The PDK used here is IHP SG13G2 with a modified .lib file: the timing, capacitance and power values were changed, while the .lef, .gds and wire RC files are unchanged. All results below are for the modified .lib, and differ from what the original PDK gives.

==> src/rtl/i2c_line_filter.sv <==
// i2c_line_filter: synchronises and deglitches raw SCL/SDA, decodes
// START/STOP from the filtered levels, tracks bus-busy and flags lines
// held low beyond a timeout. Line index 0 is SCL, 1 is SDA.
module i2c_line_filter #(
  parameter int unsigned     FILT_LEN = 4,
  parameter int unsigned     TO_W     = 20,
  parameter logic [TO_W-1:0] TIMEOUT  = 20'd500000
) (
  input  logic clk,
  input  logic reset,
  input  logic scl_in,
  input  logic sda_in,
  output logic scl_out,
  output logic sda_out,
  output logic start_det,
  output logic stop_det,
  output logic bus_busy,
  output logic scl_stuck,
  output logic sda_stuck
);

  localparam int unsigned NUM_LINES = 2;
  localparam int unsigned CW        = $clog2(FILT_LEN + 1);

  logic [NUM_LINES-1:0] w_raw;
  logic [NUM_LINES-1:0] w_filt;
  logic [NUM_LINES-1:0] w_stuck;

  assign w_raw = {sda_in, scl_in};

  for (genvar g = 0; g < NUM_LINES; g++) begin : g_line
    logic            r_s1, r_s2, r_out, r_stuck;
    logic [CW-1:0]   r_fcnt;
    logic [TO_W-1:0] r_tcnt;
    logic            w_out_nxt;
    logic [CW-1:0]   w_fcnt_nxt;
    logic [TO_W-1:0] w_tcnt_nxt;

    // Glitch filter next state: follow s2 only after FILT_LEN straight disagreeing samples.
    always_comb begin
      w_out_nxt  = r_out;
      w_fcnt_nxt = '0;
      if (r_s2 != r_out) begin
        if (r_fcnt + CW'(1) == CW'(FILT_LEN)) w_out_nxt  = r_s2;
        else                                   w_fcnt_nxt = r_fcnt + CW'(1);
      end
    end

    // Stuck counter tracks the next filtered level so the lowering edge counts as 1.
    always_comb begin
      w_tcnt_nxt = '0;
      if (!w_out_nxt)
        w_tcnt_nxt = (r_tcnt == TIMEOUT) ? r_tcnt : r_tcnt + TO_W'(1);
    end

    // Per-line synchroniser, filter and stuck state.
    always_ff @(posedge clk) begin
      if (reset) begin
        r_s1    <= 1'b1;
        r_s2    <= 1'b1;
        r_out   <= 1'b1;
        r_fcnt  <= '0;
        r_tcnt  <= '0;
        r_stuck <= 1'b0;
      end else begin
        r_s1    <= w_raw[g];
        r_s2    <= r_s1;
        r_out   <= w_out_nxt;
        r_fcnt  <= w_fcnt_nxt;
        r_tcnt  <= w_tcnt_nxt;
        r_stuck <= (w_tcnt_nxt == TIMEOUT);
      end
    end

    assign w_filt[g]  = r_out;
    assign w_stuck[g] = r_stuck;
  end

  logic r_scl_d, r_sda_d, r_start, r_stop, r_busy;
  logic w_start_cond, w_stop_cond;

  // SCL must be high in both the previous and current cycle, so a
  // simultaneous SCL/SDA change never decodes as a condition.
  assign w_start_cond = r_sda_d & ~w_filt[1] & r_scl_d & w_filt[0];
  assign w_stop_cond  = ~r_sda_d & w_filt[1] & r_scl_d & w_filt[0];

  // Condition decoder: registered pulses and bus-busy tracking.
  always_ff @(posedge clk) begin
    if (reset) begin
      r_scl_d <= 1'b1;
      r_sda_d <= 1'b1;
      r_start <= 1'b0;
      r_stop  <= 1'b0;
      r_busy  <= 1'b0;
    end else begin
      r_scl_d <= w_filt[0];
      r_sda_d <= w_filt[1];
      r_start <= w_start_cond;
      r_stop  <= w_stop_cond;
      if (w_start_cond)     r_busy <= 1'b1;
      else if (w_stop_cond) r_busy <= 1'b0;
    end
  end

  assign scl_out   = w_filt[0];
  assign sda_out   = w_filt[1];
  assign start_det = r_start;
  assign stop_det  = r_stop;
  assign bus_busy  = r_busy;
  assign scl_stuck = w_stuck[0];
  assign sda_stuck = w_stuck[1];

endmodule
==> config.mk <==
export PLATFORM = ihp-sg13g2
export DESIGN_NAME = i2c_line_filter
export DESIGN_NICKNAME = d
export VERILOG_FILES = /design/src/rtl/i2c_line_filter.sv
export SDC_FILE = /design/constraint.sdc
export NUM_CORES = 1
export LEC_CHECK = 0
export BUFFER_PORTS_ARGS = -buffer_cell sg13g2_buf_2
export CELL_PAD_IN_SITES_DETAIL_PLACEMENT = 0
export CELL_PAD_IN_SITES_GLOBAL_PLACEMENT = 1
export CORE_ASPECT_RATIO = 2
export CORE_MARGIN = 22
export CORE_UTILIZATION = 50
export DETAILED_ROUTE_END_ITERATION = 12
export GPL_TIMING_DRIVEN = 1
export LIB_FILES = /design/modified/sg13g2_stdcell_typ_1p20V_25C.lib
export PLACE_DENSITY_LB_ADDON = 0.1
export SYNTH_ARGS = -nofsm -noshare
export SYNTH_HDL_FRONTEND = slang
export SYNTH_SLANG_ARGS = --single-unit
export TNS_END_PERCENT = 20
==> constraint.sdc <==
create_clock -name clk -period 2.4 [get_ports clk]
set_clock_uncertainty 0.2 [all_clocks]
set_input_delay 0.48 -clock clk [delete_from_list [all_inputs] [get_ports clk]]
set_output_delay 0.48 -clock clk [all_outputs]
set_load 0.01 [all_outputs]
==> ihp-sg13g2_excerpts/config.mk <==
# Some lines of ihp-sg13g2/config.mk
# The design's config.mk overrides what is set with ?=.
export DONT_USE_CELLS += \
sg13g2_lgcp_1 \
sg13g2_sighold \
sg13g2_slgcp_1 \
sg13g2_dfrbp_2
export CORE_MARGIN ?= 17.5
export PLACE_DENSITY ?= 0.65
export MIN_ROUTING_LAYER    ?= Metal2
export MAX_ROUTING_LAYER    ?= Metal5
==> ihp-sg13g2_excerpts/tech.lef <==
# Some lines of ihp-sg13g2/lef/sg13g2_tech.lef
LAYER Metal1
  TYPE ROUTING ;
  DIRECTION HORIZONTAL ;
  PITCH 0.42 ;
  WIDTH 0.16 ;
END Metal1
LAYER Metal2
  TYPE ROUTING ;
  DIRECTION VERTICAL ;
  PITCH 0.48 ;
  WIDTH 0.20 ;
END Metal2
LAYER Metal3
  TYPE ROUTING ;
  DIRECTION HORIZONTAL ;
  PITCH 0.42 ;
  WIDTH 0.20 ;
END Metal3
LAYER Metal4
  TYPE ROUTING ;
  DIRECTION VERTICAL ;
  PITCH 0.48 ;
  WIDTH 0.20 ;
END Metal4
LAYER Metal5
  TYPE ROUTING ;
  DIRECTION HORIZONTAL ;
  PITCH 0.42 ;
  WIDTH 0.20 ;
END Metal5
# Some lines of ihp-sg13g2/lef/sg13g2_stdcell.lef
SITE CoreSite
  CLASS CORE ;
  SIZE 0.48 BY 3.78 ;
END CoreSite
==> ihp-sg13g2_excerpts/setRC.tcl <==
# Some lines of ihp-sg13g2/setRC.tcl
# kohm/um and pF/um, for estimates until the routed wires are extracted.
set_layer_rc -layer Metal2 -resistance 2.53519E-03 -capacitance 1.69121E-04
set_layer_rc -layer Metal3 -resistance 1.54329E-03 -capacitance 1.82832E-04
set_layer_rc -layer Metal4 -resistance 6.31424E-04 -capacitance 1.66454E-04
set_layer_rc -layer Metal5 -resistance 6.84051E-04 -capacitance 8.57431E-05
set_wire_rc -signal -resistance 2.07259E-03 -capacitance 1.73072E-04
set_wire_rc -clock -resistance 2.48603E-03 -capacitance 1.44812E-04
==> ihp-sg13g2_excerpts/modified/cells.lib <==
/* Modified .lib (not the original IHP SG13G2 values) */
/* An excerpt, not the whole library; the values are the modified ones that the flow read. It holds,
   for a selection of cell families, the type with the most total area after synthesis of run 1.
   Some cells of the worst setup path after layout of run 1 are included. Delay tables are given for
   some arcs of that path, cut to the rows and columns near its slews and loads. Of an arc's
   conditions, only those that set its delay on the path are kept. The other tables are samples, cut
   to their first index points. Other cells, attributes and tables are omitted. */
/* /design/modified/sg13g2_stdcell_typ_1p20V_25C.lib (modified) */
library (sg13g2_stdcell_typ_1p20V_25C) {
  delay_model : table_lookup;
  capacitive_load_unit (1,pf);
  leakage_power_unit : "1pW";
  time_unit : "1ns";
  voltage_unit : "1V";
  input_threshold_pct_fall : 50;
  input_threshold_pct_rise : 50;
  nom_voltage : 1.2;
  output_threshold_pct_fall : 50;
  output_threshold_pct_rise : 50;
  slew_lower_threshold_pct_fall : 20;
  slew_lower_threshold_pct_rise : 20;
  slew_upper_threshold_pct_fall : 80;
  slew_upper_threshold_pct_rise : 80;
  power_lut_template (POWER_7x7ds1) {
    variable_1 : input_transition_time;
    variable_2 : total_output_net_capacitance;
  }
  lu_table_template (TIMING_DELAY_7x7ds1) {
    variable_1 : input_net_transition;
    variable_2 : total_output_net_capacitance;
  }
  power_lut_template (passive_POWER_7x1ds1) {
    variable_1 : input_transition_time;
  }
  cell (sg13g2_a21oi_1) {
    area : 9.072;
    cell_leakage_power : 143.096;
    pin (Y) {
      direction : "output";
      function : "!((A1*A2)+B1)";
      timing () {
        related_pin : "B1";
        timing_sense : negative_unate;
        timing_type : combinational;
        when : "(A1 * !A2)";
        cell_rise (TIMING_DELAY_7x7ds1) {
          index_1 ("0.174, 0.3294, 0.6408");
          index_2 ("0.001, 0.0234, 0.039");
          values ( \
            "0.133855, 0.375019, 0.514514", \
            "0.16787, 0.466236, 0.61878", \
            "0.214572, 0.604879, 0.791757" \
          );
        }
      }
    }
    pin (A1) {
      direction : "input";
      capacitance : 0.00418935;
    }
    pin (A2) {
      direction : "input";
      capacitance : 0.00423879;
    }
    pin (B1) {
      direction : "input";
      capacitance : 0.00400082;
    }
  }
  cell (sg13g2_a22oi_1) {
    area : 10.8486;
    pin (Y) {
      direction : "output";
      function : "!((A1*A2)+(B1*B2))";
      timing () {
        related_pin : "B1";
        timing_sense : negative_unate;
        timing_type : combinational;
        when : "(A1 * !A2)";
        cell_fall (TIMING_DELAY_7x7ds1) {
          index_1 ("0.3294, 0.6408");
          index_2 ("0.001, 0.0234");
          values ( \
            "0.154969, 0.38472", \
            "0.196358, 0.507177" \
          );
        }
      }
    }
    pin (A1) {
      direction : "input";
      capacitance : 0.00431402;
    }
    pin (A2) {
      direction : "input";
      capacitance : 0.00430301;
    }
    pin (B1) {
      direction : "input";
      capacitance : 0.00422264;
    }
    pin (B2) {
      direction : "input";
      capacitance : 0.00419139;
    }
  }
  cell (sg13g2_and4_1) {
    area : 14.5152;
    cell_leakage_power : 211.154;
    pin (X) {
      direction : "output";
      function : "(A*B*C*D)";
      timing () {
        related_pin : "D";
        timing_sense : positive_unate;
        timing_type : combinational;
        cell_rise (TIMING_DELAY_7x7ds1) {
          index_1 ("0.0186, 0.0966, 0.174, 0.3294");
          index_2 ("0.001, 0.0234");
          values ( \
            "0.152239, 0.242541", \
            "0.182705, 0.273424", \
            "0.20508, 0.29694", \
            "0.239481, 0.334295" \
          );
        }
      }
    }
    pin (A) {
      direction : "input";
      capacitance : 0.00251196;
    }
    pin (B) {
      direction : "input";
      capacitance : 0.00264554;
    }
    pin (C) {
      direction : "input";
      capacitance : 0.00264066;
    }
    pin (D) {
      direction : "input";
      capacitance : 0.0026491;
    }
  }
  cell (sg13g2_buf_1) {
    area : 7.2576;
    cell_leakage_power : 127.968;
    pin (X) {
      direction : "output";
      function : "A";
      timing () {
        related_pin : "A";
        timing_sense : positive_unate;
        timing_type : combinational;
        cell_rise (TIMING_DELAY_7x7ds1) {
          index_1 ("0.0186, 0.0966");
          index_2 ("0.001, 0.0234");
          values ( \
            "0.0695813, 0.161441", \
            "0.116164, 0.208919" \
          );
        }
      }
    }
    pin (A) {
      direction : "input";
      capacitance : 0.00305558;
    }
  }
  cell (sg13g2_dfrbpq_1) {
    area : 48.9888;
    cell_leakage_power : 510.516;
    pin (Q) {
      direction : "output";
      function : "IQ";
      timing () {
        related_pin : "CLK";
        timing_sense : non_unate;
        timing_type : rising_edge;
        cell_rise (TIMING_DELAY_7x7ds1) {
          index_1 ("0.0186, 0.0966");
          index_2 ("0.001, 0.0234, 0.039");
          values ( \
            "0.146933, 0.208263, 0.24898", \
            "0.18225, 0.24412, 0.284946" \
          );
        }
      }
    }
    pin (CLK) {
      direction : "input";
      capacitance : 0.00404373;
      internal_power () {
        rise_power (passive_POWER_7x1ds1) {
          index_1 ("0.0186, 0.0966, 0.174");
          values ( \
            "0.0141399, 0.0136454, 0.0136792" \
          );
        }
      }
    }
    pin (D) {
      direction : "input";
      capacitance : 0.00207265;
    }
    pin (RESET_B) {
      direction : "input";
      capacitance : 0.00742652;
    }
    ff (IQ,IQN) {
      clear : "RESET_B'";
      clocked_on : "CLK";
      next_state : "D";
    }
  }
  cell (sg13g2_inv_1) {
    area : 5.4432;
    cell_leakage_power : 107.105;
    pin (Y) {
      direction : "output";
      function : "!(A)";
      timing () {
        related_pin : "A";
        timing_sense : negative_unate;
        timing_type : combinational;
        cell_rise (TIMING_DELAY_7x7ds1) {
          index_1 ("0.0186, 0.0966");
          index_2 ("0.001, 0.0234");
          values ( \
            "0.03496, 0.144325", \
            "0.0677168, 0.216544" \
          );
        }
      }
    }
    pin (A) {
      direction : "input";
      capacitance : 0.00367034;
    }
  }
  cell (sg13g2_mux2_1) {
    area : 18.144;
    cell_leakage_power : 327.631;
    pin (X) {
      direction : "output";
      function : "(!S*A0)+(S*A1)";
      timing () {
        related_pin : "A0";
        timing_sense : positive_unate;
        timing_type : combinational;
        cell_rise (TIMING_DELAY_7x7ds1) {
          index_1 ("0.0186, 0.0966, 0.174");
          index_2 ("0.001, 0.0234");
          values ( \
            "0.087094, 0.164946", \
            "0.126244, 0.204463", \
            "0.152886, 0.232089" \
          );
        }
      }
    }
    pin (A0) {
      direction : "input";
      capacitance : 0.00311422;
    }
    pin (A1) {
      direction : "input";
      capacitance : 0.00323076;
    }
    pin (S) {
      direction : "input";
      capacitance : 0.00565635;
    }
  }
  cell (sg13g2_nand2_1) {
    area : 7.2576;
    cell_leakage_power : 124.306;
    pin (Y) {
      direction : "output";
      function : "!(A*B)";
    }
    pin (A) {
      direction : "input";
      capacitance : 0.0032611;
    }
    pin (B) {
      direction : "input";
      capacitance : 0.00336528;
    }
  }
  cell (sg13g2_nand4_1) {
    area : 10.8864;
    pin (Y) {
      direction : "output";
      function : "!(A*B*C*D)";
      timing () {
        related_pin : "C";
        timing_sense : negative_unate;
        timing_type : combinational;
        cell_fall (TIMING_DELAY_7x7ds1) {
          index_1 ("0.0966, 0.174, 0.3294");
          index_2 ("0.001, 0.0234, 0.039");
          values ( \
            "0.145728, 0.399072, 0.569936", \
            "0.170641, 0.435306, 0.607135", \
            "0.207439, 0.500387, 0.677703" \
          );
        }
      }
    }
    pin (A) {
      direction : "input";
      capacitance : 0.00324426;
    }
    pin (B) {
      direction : "input";
      capacitance : 0.00340168;
    }
    pin (C) {
      direction : "input";
      capacitance : 0.00342285;
    }
    pin (D) {
      direction : "input";
      capacitance : 0.00338925;
    }
  }
  cell (sg13g2_nor2_1) {
    area : 7.2576;
    cell_leakage_power : 129.361;
    pin (Y) {
      direction : "output";
      function : "!(A+B)";
      internal_power () {
        related_pin : "B";
        rise_power (POWER_7x7ds1) {
          index_1 ("0.0186, 0.0966, 0.174");
          index_2 ("0.001, 0.0234, 0.039");
          values ( \
            "0.00240467, 0.00285444, 0.00285714", \
            "0.00231487, 0.00258177, 0.00262", \
            "0.00248076, 0.00255796, 0.00257845" \
          );
        }
      }
    }
    pin (A) {
      direction : "input";
      capacitance : 0.00349678;
    }
    pin (B) {
      direction : "input";
      capacitance : 0.00335692;
    }
  }
  cell (sg13g2_nor4_1) {
    area : 10.8864;
    pin (Y) {
      direction : "output";
      function : "!(A+B+C+D)";
      timing () {
        related_pin : "B";
        timing_sense : negative_unate;
        timing_type : combinational;
        cell_rise (TIMING_DELAY_7x7ds1) {
          index_1 ("0.174, 0.3294");
          index_2 ("0.0234, 0.039");
          values ( \
            "0.446367, 0.639804", \
            "0.488467, 0.682827" \
          );
        }
      }
    }
    pin (A) {
      direction : "input";
      capacitance : 0.00343476;
    }
    pin (B) {
      direction : "input";
      capacitance : 0.00345345;
    }
    pin (C) {
      direction : "input";
      capacitance : 0.00341818;
    }
    pin (D) {
      direction : "input";
      capacitance : 0.00325748;
    }
  }
  cell (sg13g2_o21ai_1) {
    area : 9.072;
    cell_leakage_power : 135.505;
    pin (Y) {
      direction : "output";
      function : "!((A1+A2)*B1)";
      timing () {
        related_pin : "A1";
        timing_sense : negative_unate;
        timing_type : combinational;
        cell_rise (TIMING_DELAY_7x7ds1) {
          index_1 ("0.0186, 0.0966, 0.174");
          index_2 ("0.001, 0.0234");
          values ( \
            "0.0668415, 0.223627", \
            "0.0953483, 0.256032", \
            "0.113884, 0.283765" \
          );
        }
      }
    }
    pin (A1) {
      direction : "input";
      capacitance : 0.00445045;
    }
    pin (A2) {
      direction : "input";
      capacitance : 0.00440959;
    }
    pin (B1) {
      direction : "input";
      capacitance : 0.00423671;
    }
  }
  cell (sg13g2_or2_1) {
    area : 9.072;
    cell_leakage_power : 122.938;
    pin (X) {
      direction : "output";
      function : "(A+B)";
      timing () {
        related_pin : "A";
        timing_sense : positive_unate;
        timing_type : combinational;
        cell_rise (TIMING_DELAY_7x7ds1) {
          index_1 ("0.0186, 0.0966, 0.174");
          index_2 ("0.001, 0.0234");
          values ( \
            "0.0670764, 0.145586", \
            "0.111301, 0.190433", \
            "0.139821, 0.219988" \
          );
        }
      }
    }
    pin (A) {
      direction : "input";
      capacitance : 0.002765;
    }
    pin (B) {
      direction : "input";
      capacitance : 0.00257277;
    }
  }
  cell (sg13g2_tiehi) {
    area : 7.2576;
    cell_leakage_power : 122.519;
    pin (L_HI) {
      direction : "output";
      function : "1";
    }
  }
  cell (sg13g2_xor2_1) {
    area : 14.5152;
    cell_leakage_power : 194.058;
    pin (X) {
      direction : "output";
      function : "(A^B)";
      timing () {
        related_pin : "A";
        timing_sense : non_unate;
        timing_type : combinational;
        cell_rise (TIMING_DELAY_7x7ds1) {
          index_1 ("0.0186, 0.0966, 0.174");
          index_2 ("0.001, 0.0234");
          values ( \
            "0.0798676, 0.259307", \
            "0.118782, 0.304323", \
            "0.142596, 0.342217" \
          );
        }
      }
      internal_power () {
        related_pin : "B";
        rise_power (POWER_7x7ds1) {
          index_1 ("0.0186, 0.0966, 0.174");
          index_2 ("0.001, 0.0234, 0.039");
          values ( \
            "0.0066794, 0.00628583, 0.00608235", \
            "0.00602436, 0.00597218, 0.00584071", \
            "0.00587805, 0.00589796, 0.00580148" \
          );
        }
      }
    }
    pin (A) {
      direction : "input";
      capacitance : 0.00735395;
    }
    pin (B) {
      direction : "input";
      capacitance : 0.00657358;
    }
  }
}
Results with the modified .lib:
The excerpt's cells in the synthesized netlist of run 1
- cells by type (cell type ; number ; total area (sq um)):
    dfrbpq_1 ; 59 ; 2890.3
    nor2_1 ; 45 ; 326.6
    xor2_1 ; 21 ; 304.8
    nand2_1 ; 24 ; 174.2
    nand4_1 ; 14 ; 152.4
    and4_1 ; 6 ; 87.1
    o21ai_1 ; 9 ; 81.6
    a21oi_1 ; 8 ; 72.6
    or2_1 ; 8 ; 72.6
    nor4_1 ; 6 ; 65.3
    mux2_1 ; 3 ; 54.4
    buf_1 ; 6 ; 43.5
    inv_1 ; 7 ; 38.1
    a22oi_1 ; 1 ; 10.8
    tiehi ; 1 ; 7.3
    other types (11) ; 61 ; 691.3
    total ; 279 ; 5073.0

Slew, load and delay along the final worst setup path of run 1
Loads are pin plus wire capacitance. Wire resistance can move a delay away from a plain table lookup.
- path kind: register to register
- clock arrival at the launching flip-flop: 0.4926 ns
- arcs (cell type ; timing arc ; transitions ; wire delay to the input (ns) ; input slew (ns) ; output load (pF) ; arc delay (ns) ; output arrival (ns)):
    dfrbpq_1 ; CLK->Q ; rise->rise ; 0.0000 ; 0.0465 ; 0.0282 ; 0.2336 ; 0.7262
    nand4_1 ; C->Y ; rise->fall ; 0.0002 ; 0.1130 ; 0.0164 ; 0.3269 ; 1.0532
    nor4_1 ; B->Y ; fall->rise ; 0.0002 ; 0.3000 ; 0.0242 ; 0.4900 ; 1.5434
    a22oi_1 ; B1->Y ; rise->fall ; 0.0004 ; 0.4742 ; 0.0076 ; 0.2524 ; 1.7963
    a21oi_1 ; B1->Y ; fall->rise ; 0.0001 ; 0.1931 ; 0.0034 ; 0.1648 ; 1.9612
    and4_1 ; D->X ; rise->rise ; 0.0000 ; 0.1259 ; 0.0032 ; 0.2001 ; 2.1614
- data arrival time: 2.1614 ns
- required time: 2.5858 ns
- slack: 0.4244 ns

Results with the modified .lib:
==> reports/metrics.yaml, run 1 <==
run_status:
  status: "finished with violations"
  violations: "max-fanout violations"
place:
  post-dp-hpwl_um: 5497
  place.gp.congestion: 0.4761
  place_area_sq_mm: 0.005607
  portBuffers: 10
timing:
  slew_headroom: 0.8109
  final_hold_viol_count: 0
  fanout_violations: 1
  worstMarginPinSlew_ns: 0.4742
  slew_viol_final: 0
  rsz0062_at_grt: "no"
  fin_crit_sh: 0.8232
  fin_setup_tns_ns: 0
  setup_viol: 0
  fmax_ghz: 0.5062
  min_period_ns: 1.976
clock_network:
  cts_resized: 0
  cts_tree: "built"
  cts_root_buffer: "buf_8"
  clock-sinks: 59
  cts_buffer_depth: 2
  postCtsSetupRepairBufs: 0
  clkSlewWorstSetupHoldPaths_ns: 0.05
  numCtsBuffers: 17
  insertion_delay_ns: 0.50
  htreeDepth: 4
floorplan:
  core_sq_mm: 0.009936
  taps: 0
  die_w_um: 115.2
  fp.dieH_um: 186.5
  initial_core_util: 0.5106
  die_area_sq_mm: 0.02148
  ios: 11
  rows: 37
routing:
  wire_per_inst_um: 19.69
  drt_wl_total_um: 7364
  drtIter0Drc: 88
  vias: 1977
  drtPass1Iterations: 4
  ant_nets: 0
  vias_per_cell: 5.286
  drc: 0
synthesis:
  ys_seq_elements: 59
  ys_seq_area_frac: 0.5697
  netlist.top_cell.by_area: "dfrbpq_1"
  synth_comb_area_leader: "simple AND/OR/NAND/NOR gates"
  synth.mux.area_fraction: 0.01073
  synth.most_common_cell: "dfrbpq_1"
  synthCells: 279
  synth.top_cells.by_count: "dfrbpq_1 (59), nor2_1 (45), nand2_1 (24)"
  synth_area_leaders: "dfrbpq_1 (57%), nor2_1 (6.4%), xor2_1 (6.0%)"
  synth-simple-area-share: 0.2636
  synth_area_sq_mm: 0.005073
  avgSynthCellArea_sq_um: 18.18
  synthFlopType: "dfrbpq_1"
  synth-xor-area-share: 0.1059
  synth_compound_area_frac: 0.03254
  yosysTopAreaCellShare: 0.5697
  synth_cell_types: 26
  yosysWarnings: 1
cells_and_area:
  final_area_sq_mm: 0.006416
  drive_gt1_frac: 0.07487
  layout.nets: 375
  antenna_cells: 0
  syn_to_final_growth_pct: 26.47
worst_setup_path:
  start_kind: "register"
  critPathArrivalTime_ns: 2.16
  path_max_fanout: 6
  crit_required_ns: 2.59
  path_class: "reg2reg"
  worstSetupEndpointType: "register"
pwr:
  irDropWorstVdd_v: 0.002988
  powerDensity_mw_per_mm2: 479.0
  power_mw: 3.073
  cellLeakagePower_nw: 473.0
run:
  maxCapViolCount: 0
global_route:
  grt_pass1_wl_um: 12090
  grt_usage: 0.05266
  antenna_found_initial: 0
  grt-ovfl-total: 0
  grt_max_degree: 17
  grt_pass1_vias: 2025
worst_hold_path:
  worstHoldPathType: "in2reg"
==> cells in the final DEF, fill, tap and decap left out <==
master	count
a21oi_1	8
a22oi_1	1
and2_1	4
and3_1	4
and4_1	6
buf_1	9
buf_16	16
buf_2	10
buf_8	1
dfrbpq_1	59
dlygate4sd3_1	2
inv_1	12
mux2_1	3
nand2_1	24
nand2b_1	4
nand3_1	8
nand3b_1	3
nand4_1	14
nor2_1	45
nor2b_1	2
nor3_1	16
nor4_1	6
nor4_2	1
o21ai_1	9
or2_1	8
or3_1	2
or4_1	1
tiehi	59
xnor2_1	16
xor2_1	21
==> cells by family after synthesis <==
kind of cell | Yosys count
compound gates | 18
xor+xnor | 37
buf+inv | 13
flops | 59
mux | 3
other cells | 1
simple gates | 148
==> sequential cells by signal (all words and copies together) (netlist names) <==
register	cells
r_sda_d	1
start_det	1
stop_det	1
g_line.r_tcnt	40
g_line.r_fcnt	6
r_scl_d	1
g_line.r_s2	2
scl_out	1
bus_busy	1
g_line.r_s1	2
sda_out	1
sda_stuck	1
scl_stuck	1
==> power by group <==
part           total, mW  internal, mW  switching, mW
registers           1.68          1.68        0.00152
clock network       1.37         0.901          0.466
logic             0.0245       0.00494         0.0195
total               3.07          2.59          0.487
==> worst paths after layout <==
| kind | start | end | slack (ns) | cells after the start |
|---|---|---|---|---|
| setup / recovery | g_line[0].r_tcnt[5] | scl_stuck | 0.42 | 5 |
| hold reg to reg | r_sda_d | stop_det | 0.09 | 1 |
| setup reg to reg | g_line[0].r_tcnt[5] | scl_stuck | 0.42 | 5 |
| hold / removal | reset | stop_det | 0.04 | 2 |
==> stage by stage <==
stage,hold slack [ns],setup slack (ns),util,cells
6_report,0.03887,0.4244,0.6457,374
5_1_grt,0.01776,0.2959,0.6457,374
4_1_cts,0.01242,0.4644,0.6457,374
3_5_place_dp,0.06923,0.4788,0.5643,350
3_3_place_gp,0.07056,0.5030,0.5643,350
2_1_floorplan,0.05637,0.4653,-,337
==> routing by layer <==
metal   wire length (um)  share of wire  vias to the layer above  global-route usage
Metal1                 -              -                     1137                   -
Metal2              5076           0.69                      819              0.1699
Metal3              2189           0.30                       21             0.05865
Metal4                98          0.013                        0                   0
Metal5                 0              0                        -                   0
==> what timing repair did <==
item	4_1_cts	5_1_grt
endpoints found under the hold margin	2	0
endpoints found under the setup margin	0	0
hold buffers	2	0
==> critical path: stages (launching register included) <==
cell,delay (ns)
dfrbpq_1,0.23
nand4_1,0.33
nor4_1,0.49
a22oi_1,0.25
a21oi_1,0.16
and4_1,0.20
==> cell type report <==
| type | instances | area, sq um |
|---|---|---|
| clock inverters | 5 | 27.22 |
| clock buffers | 17 | 749.3 |
| fillers | 483 | 3520 |
| repair buffers | 21 | 188.7 |
| tie cells | 59 | 428.2 |
| flip-flops and latches | 59 | 2890 |
| inverters | 7 | 38.10 |
| multi-input cells | 206 | 2094 |
Power figures use the tool's default switching activity.
==> run 2: changes to the inputs <==
==> constraint.sdc (replaced) <==
create_clock -name clk -period 1.83 [get_ports clk]
set_clock_uncertainty 0.2 [all_clocks]
set_input_delay 0.366 -clock clk [delete_from_list [all_inputs] [get_ports clk]]
set_output_delay 0.366 -clock clk [all_outputs]
set_load 0.01 [all_outputs]
Results with the modified .lib:
==> run 2 against run 1 <==
  * Worst hold slack improved by 0.048 ns
  * The run still ends with max-fanout violations unresolved
  * Largest cell class unchanged
  * Clock power increased by 31%
  * Non-clock buffer count is 24 higher
  * Flip-flop and latch count unchanged
==> reports/metrics.yaml, run 2 (same netlist as run 1, synthesis figures left out) <==
run_status:
  status: "finished with violations"
  violations: "max-fanout violations"
cells_and_area:
  largest_reg_flops: 40  # unchanged
  antenna_cells: 0  # unchanged
  final_util: 0.6653  # +0.01954
  max_flop_register: "g_line.r_tcnt"
  final_cells: 398  # +6.4%
  syn_to_final_growth_pct: 30.29
  reg_top3: "g_line.r_tcnt x40, g_line.r_fcnt x6"
  drive_gt1_frac: 0.08291  # +0.008048
  layout.nets: 399  # +6.4%
  fill_cells: 509  # +5.4%
  final_cell_mix: "tiehi (59), dfrbpq_1 (58), nor2_1 (45), buf_1 (29), nand2_1 (23)"
  final_area_sq_mm: 0.006610  # +3.0%
  layout_commonest_cell: "tiehi"
timing:
  setup_ws_ns: 0.01936  # -0.4051 ns
  worstMarginPinSlew_ns: 0.3001  # -0.1741 ns
  min_period_ns: 1.811  # -0.1649 ns
  worst_hold_slack_ns: 0.08692  # +0.04804 ns
  fin_setup_tns_ns: 0  # unchanged
  slew_headroom: 0.8803  # +0.06945
  fin_crit_sh: 0.9894  # +0.1663
  final_hold_viol_count: 0  # unchanged
  rsz0062_at_grt: "yes"
  slew_viol_final: 0  # unchanged
  fmax_ghz: 0.5523  # +9.1%
  setup_viol: 0  # unchanged
  fanout_violations: 1  # unchanged
place:
  post-dp-hpwl_um: 6000  # +9.2%
  portBuffers: 10  # unchanged
  dp_slack_ns: 0.006829  # -0.4720 ns
  place.gp.congestion: 0.4733  # -0.59%
  dp.cells: 371  # +6.0%
  place_area_sq_mm: 0.005763  # +2.8%
global_route:
  grt-ovfl-total: 0  # unchanged
  grt_pass1_wl_um: 12970  # +7.3%
  antenna_found_initial: 0  # unchanged
  grt_usage: 0.05606  # +0.003405
  top_usage_layer: "Metal2"
  grt_use_metal2: 0.1862  # +0.01634
  grt_max_degree: 17  # unchanged
  use_metal4: 0  # unchanged
  grt_pass1_vias: 2089  # +3.2%
  grt_use_metal3: 0.05865  # unchanged
clock_network:
  cts_tree: "built"
  cts_buffer_depth: 2  # unchanged
  htreeDepth: 4  # unchanged
  cts_root_buffer: "buf_8"
  clkSlewWorstSetupHoldPaths_ns: 0.05  # about the same
  insertion_delay_ns: 0.50  # about the same
  numCtsBuffers: 17  # unchanged
  clock-sinks: 59  # unchanged
worst_setup_path:
  cpPeakStageDelay_ns: 0.30  # -0.19 ns
  crit_chain: "nand4_1 -> buf_1 -> nor2_1 -> nand3_1 -> xor2_1 -> nor2_1"
  cp_common_cell: "nor2_1"
  critPathArrivalTime_ns: 1.98  # -0.18 ns
  critical-path-top-delay-family: "simple AND/OR/NAND/NOR gates"
  start_kind: "register"
  worstSetupEndpointType: "register"
  critPathBufInv: 1  # +1
  path_max_fanout: 5  # -1
  path_class: "reg2reg"
  critPathSlowestCell: "nand4_1"
  crit_required_ns: 2.00  # -0.59 ns
routing:
  drtIter0Drc: 86  # -2.3%
  drtPass1Iterations: 4  # unchanged
  drt_wl_total_um: 7889  # +7.1%
  vias: 2132  # +7.8%
  vias_per_cell: 5.357  # +1.3%
  drc: 0  # unchanged
  ant_nets: 0  # unchanged
  wire_per_inst_um: 19.82  # +0.67%
pwr:
  powerDensity_mw_per_mm2: 610.4  # +27%
  swShare: 0.1593  # +0.0008334
  seqPwrFrac: 0.546  # about the same
  combPwrFrac: 0.008  # about the same
  p_sw_mw: 0.6428  # +32%
  cellLeakagePower_nw: 429.3  # -9.2%
  irDropWorstVdd_v: 0.006694  # +120%
  intPower_mw: 3.392  # +31%
  p_clk_frac: 0.445  # about the same
  power_mw: 4.035  # +31%
floorplan:
  fp.dieH_um: 186.5  # unchanged
  die_w_um: 115.2  # unchanged
  taps: 0  # unchanged
  ios: 11  # unchanged
  core_sq_mm: 0.009936  # unchanged
  die_area_sq_mm: 0.02148  # unchanged
  initial_core_util: 0.5106  # unchanged
  rows: 37  # unchanged
worst_hold_path:
  worstHoldPathType: "reg2reg"
run:
  maxCapViolCount: 0  # unchanged
-- run 2: final cells by class --
class | instances | area (sq um) | area share
Clock buffer | 17 | 749.3 | 0.1134
Clock inverter | 5 | 27.22 | 0.004117
Inverter | 7 | 38.10 | 0.005764
Multi-Input combinational cell | 206 | 2097 | 0.3173
Sequential cell | 59 | 2892 | 0.4376
Tie cell | 59 | 428.2 | 0.06478
Timing Repair Buffer | 45 | 377.4 | 0.05710
-- run 2: path summary, 6_finish.rpt --
path | start | to | slack (ns) | cells past startpoint
setup / recovery | g_line[1].r_tcnt[3] | g_line[1].r_tcnt[10] | 0.02 | 6
hold / removal | r_sda_d | stop_det | 0.09 | 1
hold reg to reg | r_sda_d | stop_det | 0.09 | 1
setup reg to reg | g_line[1].r_tcnt[3] | g_line[1].r_tcnt[10] | 0.02 | 6
-- run 2: power groups by stage --
stage          Combinational (mW)  Sequential [mW]  Clock (mW)
6_report                   0.0336             2.20        1.80
5_1_grt                    0.0378             2.20        1.88
4_1_cts                    0.0314             2.20        1.82
3_5_place_dp               0.0278             2.24           0
3_3_place_gp               0.0278             2.24           0
2_1_floorplan              0.0227             2.24           0
-- run 2: per-layer routing --
layer   routed length [um]  up-vias
Metal2                5263      897
Metal5                   0        -
Metal4                 309        0
Metal1                   -     1189
Metal3                2317       46
-- run 2: what timing repair did --
item,CTS,global route
endpoints found under the setup margin,1,11
setup buffers,1,1
resized for setup,0,3
hold buffers,3,0
hold endpoints to repair,7,0
pin swaps,1,2
==> run 3: changes to the inputs <==
--- a/config.mk
+++ b/config.mk
@@ -10,7 +10,7 @@
 export CELL_PAD_IN_SITES_GLOBAL_PLACEMENT = 1
 export CORE_ASPECT_RATIO = 2
 export CORE_MARGIN = 22
-export CORE_UTILIZATION = 50
+export CORE_UTILIZATION = 34
 export DETAILED_ROUTE_END_ITERATION = 12
 export GPL_TIMING_DRIVEN = 1
 export LIB_FILES = /design/modified/sg13g2_stdcell_typ_1p20V_25C.lib
Results with the modified .lib:
==> run 3 against run 2 <==
  * The flow still finishes with violations (max-fanout violations)
  * First-iteration DRC count is 9.3% higher
  * Die area is 32% higher
  * Global-route usage is 1.3 points lower
  * Non-clock buffer count is 10 higher
  * Power hardly changed
  * Maximum frequency is 0.68% lower
  * Via count is 0.80% higher
  * Largest cell class unchanged
  * Highest routed layer unchanged
==> reports/metrics.yaml, run 3 (same netlist as run 1, synthesis figures left out) <==
run_status:
  status: "finished with violations"
  violations: "max-fanout violations"
global_route:
  antenna_found_initial: 0  # unchanged
  grt_max_degree: 17  # unchanged
  grt-ovfl-total: 0  # unchanged
  grt_usage: 0.04338  # -0.01268
  grt_pass1_wl_um: 13090  # +0.94%
  grt_pass1_vias: 2072  # -0.81%
pwr:
  irDropWorstVdd_v: 0.005902  # -12%
  powerDensity_mw_per_mm2: 601.5  # -1.5%
  power_mw: 4.037  # about the same
  cellLeakagePower_nw: 1028  # +140%
cells_and_area:
  max_flop_register: "g_line.r_tcnt"
  layout_commonest_cell: "tiehi"
  largest_reg_flops: 40  # unchanged
  layout.nets: 409  # +2.5%
  antenna_cells: 0  # unchanged
  final_cells: 408  # +2.5%
  reg_top3: "g_line.r_tcnt x40, g_line.r_fcnt x6"
  fill_cells: 891  # +75%
  drive_gt1_frac: 0.09804  # +0.01512
  syn_to_final_growth_pct: 32.30
  final_util: 0.4592  # -0.2060
  final_area_sq_mm: 0.006711  # +1.5%
  final_cell_mix: "tiehi (59), dfrbpq_1 (55), nor2_1 (43), buf_1 (39), nand2_1 (24)"
timing:
  fmax_ghz: 0.5485  # -0.68%
  min_period_ns: 1.823  # +0.01238 ns
  fanout_violations: 1  # unchanged
  slew_headroom: 0.8787  # -0.001611
  worstMarginPinSlew_ns: 0.3041  # +0.004041 ns
  fin_setup_tns_ns: 0  # unchanged
  slew_viol_final: 0  # unchanged
  setup_viol: 0  # unchanged
  rsz0062_at_grt: "yes"
  fin_crit_sh: 0.9962  # +0.006765
  final_hold_viol_count: 0  # unchanged
worst_setup_path:
  crit_chain: "nand4_1 -> buf_2 -> nor4_2 -> nand3_1 -> or3_1 -> a21oi_2"
  worstSetupEndpointType: "register"
  critPathArrivalTime_ns: 1.99  # about the same
  path_max_fanout: 5  # unchanged
  critical-path-top-delay-family: "simple AND/OR/NAND/NOR gates"
  start_kind: "register"
  critPathSlowestCell: "nand3_1"
  critPathBufInv: 1  # unchanged
  cpPeakStageDelay_ns: 0.32  # +0.02 ns
  crit_required_ns: 2.00  # about the same
  path_class: "reg2reg"
place:
  post-dp-hpwl_um: 6499  # +8.3%
  portBuffers: 10  # unchanged
  place.gp.congestion: 0.4701  # -0.68%
  dp.cells: 379  # +2.2%
  place_area_sq_mm: 0.005817  # +0.94%
floorplan:
  fp.dieH_um: 216.7  # +16%
  die_area_sq_mm: 0.02826  # +32%
  taps: 0  # unchanged
  ios: 11  # unchanged
  initial_core_util: 0.3471  # -0.1635
  die_w_um: 130.4  # +13%
  core_sq_mm: 0.01462  # +47%
  rows: 45  # +22%
routing:
  drt_wl_total_um: 8284  # +5.0%
  drc: 0  # unchanged
  vias: 2149  # +0.80%
  vias_per_cell: 5.267  # -1.7%
  drtPass1Iterations: 4  # unchanged
  wire_per_inst_um: 20.30  # +2.4%
  ant_nets: 0  # unchanged
  drtIter0Drc: 94  # +9.3%
clock_network:
  clock-sinks: 59  # unchanged
  cts_root_buffer: "buf_8"
  clkSlewWorstSetupHoldPaths_ns: 0.05  # about the same
  htreeDepth: 4  # unchanged
  numCtsBuffers: 17  # unchanged
  cts_tree: "built"
  insertion_delay_ns: 0.50  # about the same
  cts_buffer_depth: 2  # unchanged
run:
  maxCapViolCount: 0  # unchanged
worst_hold_path:
  worstHoldPathType: "reg2reg"
## run 3: cell count changes in the layout (fill, tap and decap cells not counted), sizes merged
cell	previous run	this run
buf	59	69
## run 3: layer usage
| layer | global-route usage | vias to the layer above | routed length [um] |
|---|---|---|---|
| Metal5 | 0 | - | 0 |
| Metal4 | 0 | 0 | 76 |
| Metal3 | 0.04874 | 16 | 2554 |
| Metal2 | 0.1362 | 923 | 5653 |
| Metal1 | - | 1210 | - |
## run 3: final cells by class
cell class / count / area, sq um / area share
Clock buffer: 17 / 749.3 / 0.1117
Tie cell: 59 / 428.2 / 0.06380
Timing Repair Buffer: 55 / 450.0 / 0.06705
Multi-Input combinational cell: 206 / 2121 / 0.3160
Sequential cell: 59 / 2898 / 0.4317
Inverter: 7 / 38.10 / 0.005677
Clock inverter: 5 / 27.22 / 0.004055
## run 3: timing repair
| action | CTS | global route |
|---|---|---|
| hold buffers | 3 | 0 |
| endpoints found under the setup margin | 2 | 10 |
| gates cloned | 0 | 0 |
| pin swaps | 0 | 9 |
| gates resized for setup | 2 | 9 |
| setup buffers | 0 | 4 |
| endpoints found under the hold margin | 4 | 0 |
## run 3: worst paths after layout
path / cells after the start / slack, ns / to / startpoint
max: 6 / 0.007 / g_line[1].r_tcnt[17] / g_line[1].r_tcnt[8]
min: 1 / 0.09 / stop_det / r_sda_d
max reg2reg: 6 / 0.007 / g_line[1].r_tcnt[17] / g_line[1].r_tcnt[8]
min reg2reg: 1 / 0.09 / stop_det / r_sda_d
## run 3: per-stage QoR
| step | worst slack [ns] | hold WS [ns] |
|---|---|---|
| 3_5_place_dp | 0.003521 | 0.07201 |
| 3_3_place_gp | -0.01094 | 0.06995 |
| 6_report | 0.006977 | 0.08885 |
| 5_1_grt | -0.07921 | 0.1074 |
| 2_1_floorplan | -0.09040 | 0.05637 |
| 4_1_cts | -0.003136 | 0.08673 |
## run 3: where the power goes
part,switching (mW),internal [mW]
sequential,0.00211,2.20
clock,0.615,1.18
combinational,0.0253,0.00772
total,0.643,3.39
